$ cat src/rtl/sr_ctrl_pkg.sv
// Shared definitions for the SR latch bank controller.
//   state_e : controller FSM states
//   OP_SET / OP_RST : request operation encodings
//   clog2   : ceil(log2(n)), never less than 1, for sizing index fields
package sr_ctrl_pkg;

    typedef enum logic [1:0] {
        StIdle   = 2'd0,
        StPulse  = 2'd1,
        StSettle = 2'd2,
        StCheck  = 2'd3
    } state_e;

    localparam logic OP_SET = 1'b1;
    localparam logic OP_RST = 1'b0;

    function automatic int unsigned clog2(input int unsigned n);
        int unsigned w;
        w = 1;
        while ((64'd1 << w) < 64'(n)) begin
            w++;
        end
        return w;
    endfunction

endpackage

$ cat src/rtl/rr_arbiter.sv
// Round-robin arbiter: grants the first asserted request at or after ptr, wrapping modulo N.
//   req       : request vector
//   ptr       : highest-priority requester this cycle (caller keeps it < N)
//   en        : when low no grant is issued
//   gnt       : one-hot grant (all zero when nothing granted)
//   gnt_idx   : encoded index of the selected requester (valid whenever any req is set)
//   gnt_valid : a grant is being issued this cycle
module rr_arbiter
    import sr_ctrl_pkg::*;
#(
    parameter int unsigned N  = 4,
    parameter int unsigned IW = clog2(N)
) (
    input  logic [N-1:0]  req,
    input  logic [IW-1:0] ptr,
    input  logic          en,
    output logic [N-1:0]  gnt,
    output logic [IW-1:0] gnt_idx,
    output logic          gnt_valid
);

    logic [IW-1:0] cand;
    logic          found;

    always_comb begin
        gnt       = '0;
        gnt_idx   = '0;
        found     = 1'b0;
        cand      = '0;
        for (int unsigned i = 0; i < N; i++) begin
            cand = IW'((32'(ptr) + i) % N);
            if (!found && req[cand]) begin
                found   = 1'b1;
                gnt_idx = cand;
            end
        end
        gnt_valid = en & found;
        if (gnt_valid) begin
            gnt[gnt_idx] = 1'b1;
        end
    end

endmodule

$ cat src/rtl/sr_latch_bank_ctrl.sv
// Sequences set/reset pulses onto a bank of external SR latches and checks the result.
// One operation is in flight at a time: grant -> PULSE_CYC cycles of S or R -> SETTLE_CYC idle
// cycles -> one CHECK cycle that samples Q and reports done/err.
//   clk, rst          : clock, synchronous active-high reset
//   req_valid/op/idx  : per-requester strobe, op (1=set, 0=reset), packed target index
//   req_grant         : one-hot accept pulse
//   S, R              : latch drive lines, never both high, at most one bit high
//   Q                 : latch outputs (synchronous to clk)
//   done/done_id/err  : completion pulse, owning requester, readback/range error
module sr_latch_bank_ctrl
    import sr_ctrl_pkg::*;
#(
    parameter int unsigned NREQ       = 4,
    parameter int unsigned NLATCH     = 8,
    parameter int unsigned IDXW       = 3,
    parameter int unsigned PULSE_CYC  = 2,
    parameter int unsigned SETTLE_CYC = 1
) (
    input  logic                     clk,
    input  logic                     rst,
    input  logic [NREQ-1:0]          req_valid,
    input  logic [NREQ-1:0]          req_op,
    input  logic [NREQ*IDXW-1:0]     req_idx,
    output logic [NREQ-1:0]          req_grant,
    output logic [NLATCH-1:0]        S,
    output logic [NLATCH-1:0]        R,
    input  logic [NLATCH-1:0]        Q,
    output logic                     done,
    output logic [clog2(NREQ)-1:0]   done_id,
    output logic                     err
);

    localparam int unsigned IDW     = clog2(NREQ);
    localparam int unsigned CNT_MAX = (PULSE_CYC > SETTLE_CYC) ? PULSE_CYC : SETTLE_CYC;
    localparam int unsigned CNTW    = clog2(CNT_MAX);

    state_e          state_q, state_d;
    logic [CNTW-1:0] cnt_q, cnt_d;
    logic [IDW-1:0]  ptr_q, ptr_d;
    logic            op_q, op_d;
    logic [IDXW-1:0] idx_q, idx_d;
    logic [IDW-1:0]  owner_q, owner_d;

    logic [NREQ-1:0] arb_gnt;
    logic [IDW-1:0]  arb_idx;
    logic            arb_valid;
    logic            arb_en;
    logic            idx_ok;
    logic            q_sel;

    // Grants only from IDLE and never while reset is held, so no request is accepted during rst.
    assign arb_en = (state_q == StIdle) & ~rst;

    rr_arbiter #(
        .N  (NREQ),
        .IW (IDW)
    ) u_arb (
        .req       (req_valid),
        .ptr       (ptr_q),
        .en        (arb_en),
        .gnt       (arb_gnt),
        .gnt_idx   (arb_idx),
        .gnt_valid (arb_valid)
    );

    assign req_grant = arb_gnt;

    always_comb begin
        state_d = state_q;
        cnt_d   = cnt_q;
        ptr_d   = ptr_q;
        op_d    = op_q;
        idx_d   = idx_q;
        owner_d = owner_q;
        case (state_q)
            StIdle: begin
                if (arb_valid) begin
                    state_d = StPulse;
                    cnt_d   = CNTW'(PULSE_CYC - 1);
                    ptr_d   = IDW'((32'(arb_idx) + 1) % NREQ);
                    op_d    = req_op[arb_idx];
                    idx_d   = req_idx[arb_idx*IDXW +: IDXW];
                    owner_d = arb_idx;
                end
            end
            StPulse: begin
                if (cnt_q == '0) begin
                    state_d = StSettle;
                    cnt_d   = CNTW'(SETTLE_CYC - 1);
                end else begin
                    cnt_d = cnt_q - 1'b1;
                end
            end
            StSettle: begin
                if (cnt_q == '0) begin
                    state_d = StCheck;
                end else begin
                    cnt_d = cnt_q - 1'b1;
                end
            end
            StCheck: begin
                state_d = StIdle;
            end
            default: begin
                state_d = StIdle;
            end
        endcase
    end

    always_ff @(posedge clk) begin
        if (rst) begin
            state_q <= StIdle;
            cnt_q   <= '0;
            ptr_q   <= '0;
            op_q    <= OP_RST;
            idx_q   <= '0;
            owner_q <= '0;
        end else begin
            state_q <= state_d;
            cnt_q   <= cnt_d;
            ptr_q   <= ptr_d;
            op_q    <= op_d;
            idx_q   <= idx_d;
            owner_q <= owner_d;
        end
    end

    assign idx_ok = (32'(idx_q) < NLATCH);

    // Decoding by comparison means an out-of-range index matches no bit: no drive, q_sel = 0.
    always_comb begin
        S     = '0;
        R     = '0;
        q_sel = 1'b0;
        for (int unsigned i = 0; i < NLATCH; i++) begin
            if (idx_q == IDXW'(i)) begin
                q_sel = Q[i];
                if (state_q == StPulse) begin
                    S[i] = (op_q == OP_SET);
                    R[i] = (op_q == OP_RST);
                end
            end
        end
    end

    // A reset arriving during CHECK aborts the op, so done is suppressed in that cycle too.
    assign done    = (state_q == StCheck) & ~rst;
    assign done_id = done ? owner_q : '0;
    assign err     = done & (~idx_ok | (q_sel != op_q));

endmodule

$ cat config.mk
export PLATFORM = ihp-sg13g2
export DESIGN_NAME = sr_latch_bank_ctrl
export DESIGN_NICKNAME = d
export VERILOG_FILES = /design/src/rtl/sr_ctrl_pkg.sv /design/src/rtl/rr_arbiter.sv /design/src/rtl/sr_latch_bank_ctrl.sv
export SDC_FILE = /design/constraint.sdc
export NUM_CORES = 1
export LEC_CHECK = 0
export BUFFER_PORTS_ARGS = -buffer_cell sg13g2_buf_2
export CORE_AREA = 20 20 83 86
export CTS_CLUSTER_DIAMETER = 100
export DETAILED_ROUTE_END_ITERATION = 16
export DIE_AREA = 0 0 103 106
export GPL_ROUTABILITY_DRIVEN = 0
export PLACE_DENSITY = 0.82
export REMOVE_ABC_BUFFERS = 1
export SLEW_MARGIN = 40
export SYNTH_ARGS = -nofsm -noshare
export SYNTH_HDL_FRONTEND = slang
export SYNTH_SLANG_ARGS = --single-unit
$ cat constraint.sdc
create_clock -name clk -period 1.7 [get_ports clk]
set_clock_uncertainty 0.2 [all_clocks]
set_input_delay 0.085 -clock clk [delete_from_list [all_inputs] [get_ports clk]]
set_output_delay 0.085 -clock clk [all_outputs]
set_load 0.03 [all_outputs]
==> results.md <==
- WP data required: 1.41 ns
- Pint: 630 uW
- Remaining global-route overflow: 0
- Area growth, synth to finish: 35.4%
- Initial drt markers: 59
- FP Rows: 16
- Setup TNS: 0 ns
- Final WL: 4.57 mm
- Synth area leader: dfrbpq_1
- Share of cells above drive strength 1: 31.4%
- Routed len/inst: 24.3 um
- Lkg Pwr: 0.106 uW
- Synth area leaders: dfrbpq_1 (32%), mux4_1 (9.0%), mux2_1 (6.4%), nor3_1 (5.9%), nand2_1 (5.6%)
- WHS Path Cells: 3
- Gr usage total: 5.90%
- Worst-margin pin slew: 0.265 ns
- Vias in the first global route: 1105
- Crit path arrival time: 1.24 ns
- Share of the synthesized area in the top cell type: 31.9%
- DPL Wire Length: 3.96 mm
- Kind of critical path: flip-flop to output port
- Clk buf depth: 2
- Most common cell after layout, fill and taps aside: buf_2
- CTS root buf: buf_2
- Final Total Pwr: 917 uW
- Cells after Synth: 121
- Synth Warn #: 1
- Fin. Hold Viols: 0
- FF-to-FF Start: ptr_q[1]
- Post-CTS Setup Bufs: 0
- Pwr dens: 401 mW/mm^2
- Clock share of power: 10.1%
- Nets@finish: 219
- Setup violations, final: 0
- Sequential area share after synthesis: 31.9%
- Initial Util: 44.8%
- Mapped Area: 0.00169 sq mm
- Fmax: 0.657 GHz
- Synth Register Bits: 11
- Tmin final: 1.52 ns
- FF-to-FF End: idx_q[0]
- Reg2Reg Setup Slack: 0.27 ns
- Reg2Reg Depth: 5
- Syn Area/Cell: 14.0 sq um
- Worst-path clk slew: 0.07 ns
- Crit path launch type: flip-flop
- Min-Delay Startpoint: req_idx[2]
- Number of diodes: 0
- DRT antenna net count: 0
- CTS Buf Count: 3
- First-pass iteration count of the detailed router: 4
- Sw frac: 31.3%
- Max-fanout violation count: 0
- CTS tree: done
- Die width: 103 um
- DRC viols: 0
- Largest net degree at the start of global routing: 9
- Seq pwr share: 49.9%
- Period utilisation layout: 89.5%
- Switch Pwr: 287 uW
- First-pass GRT wire length: 7.10 mm
- Fill cells: 207
- Initial antenna violation count: 0
- Max_slew headroom: 89.4%
- Via count: 1096
- Outcome: finished clean
- Commonest cells after routing, fill and taps aside: buf_2 (56), nand2_1 (13), nor3_1 (11), dfrbpq_1 (11), tiehi (11)
- Maxcap violations: 0
- RSZ-0062 raised after global routing: no
- Placeable Area: 0.00377 sq mm
- CTS H-tree depth: 1
- Crit Path Max Fanout: 8
- Die Area: 0.0109 sq mm
- IO Count: 54
- Crit. End Element: output port
- Class of the tightest hold or removal check: input port to flip-flop
- Die H: 106 um
- Tap Count: 0
- # port buffers: 53
- Combinational share of power: 39.9%
- Hold endpoint: idx_q[2]
- Via-per-instance ratio: 5.83
- Netlist cell types: 27
- Clk sinks: 11
- Max-slew violation count: 0
- Worst skew pair latency: 0.17 ns
- Maximum vdd drop: 0.00354 V
## synthesized netlist by cell type, drive strengths merged
library cell and n:
a21o 2, a21oi 7, a221oi 1, a22oi 3
and2 5, and3 2, buf 7, dfrbpq 11
inv 6, mux2 6, mux4 4, nand2 13
nand2b 5, nand3 4, nand3b 1, nor2 11
nor2b 7, nor3 12, nor4 5, o21ai 5
or2 1, or4 1, tiehi 1, xor2 1
## final cells by class
type / count / area (sq um) / area share, %
repair buffers: 60 / 541 / 23.6
clock inverters: 1 / 5.44 / 0.238
tie cells: 11 / 79.8 / 3.49
flip-flops and latches: 11 / 539 / 23.6
inverters: 6 / 32.7 / 1.43
clock buffers: 3 / 27.2 / 1.19
multi-input cells: 96 / 1060 / 46.5
## routing by layer
layer,wire [um],up-vias,GRT usage (%)
Metal1,-,562,-
Metal2,2250,509,14.9
Metal5,0,-,0
Metal4,135,0,0.0920
Metal3,2190,25,9.41
## worst max-delay path by stage
stage,start,endpoint,slack [ns],cells past startpoint
2_1_floorplan,ptr_q[1],req_grant[3],0.22,4
3_3_place_gp,ptr_q[1],op_q,0.32,5
3_5_place_dp,ptr_q[1],op_q,0.27,5
4_1_cts,ptr_q[1],req_grant[1],0.09,6
5_1_grt,state_q[0],R[0],0.04,4
6_report,ptr_q[1],req_grant[1],0.18,5
## power by group through the flow
stage	clock (uW)	sequential [uW]	combinational (uW)
after floorplan	0	469	248
final	92.8	458	366
after CTS	94.3	459	364
after detailed placement	0	465	361
after global placement	0	462	350
after global routing	104	466	400
## critical path, stage by stage, from the launching register on
cell	delay (ns)
dfrbpq_1	0.25
nand2_1	0.10
a221oi_1	0.26
nor2_2	0.19
nor3_1	0.13
buf_2	0.14
## state kept, by name (all words and copies together), names as in the netlist
register,cells
op_q,1
ptr_q,2
owner_q,2
cnt_q,1
idx_q,3
state_q,2
## per-stage QoR
| stage | setup WS [ns] | utilization [%] | cells | cell area, sq um | hold WS (ns) |
|---|---|---|---|---|---|
| 2_1_floorplan | 0.225 | - | 124 | 1710 | -0.0623 |
| 3_3_place_gp | 0.319 | 59.2 | 183 | 2230 | 0.0472 |
| 3_5_place_dp | 0.274 | 59.2 | 183 | 2230 | 0.0512 |
| 4_1_cts | 0.0884 | 60.5 | 188 | 2280 | 0.0562 |
| 5_1_grt | 0.0357 | 60.6 | 188 | 2290 | 0.0553 |
| 6_report | 0.179 | 60.6 | 188 | 2290 | 0.0592 |
## logic make-up after synthesis
logic type	after synthesis	synth area share (%)
xor+xnor	1	0.859
flops	11	31.9
compound gates	18	10.7
buf+inv	13	5.05
other cells	1	0.430
simple gates	67	35.6
mux	10	15.5
## repair_timing
item	CTS	global route
endpoints found under the setup margin	0	1
hold buffers	1	0
hold endpoints to repair	2	0
gates resized for setup	0	1
No activity file was read; power rests on OpenSTA's default activity.
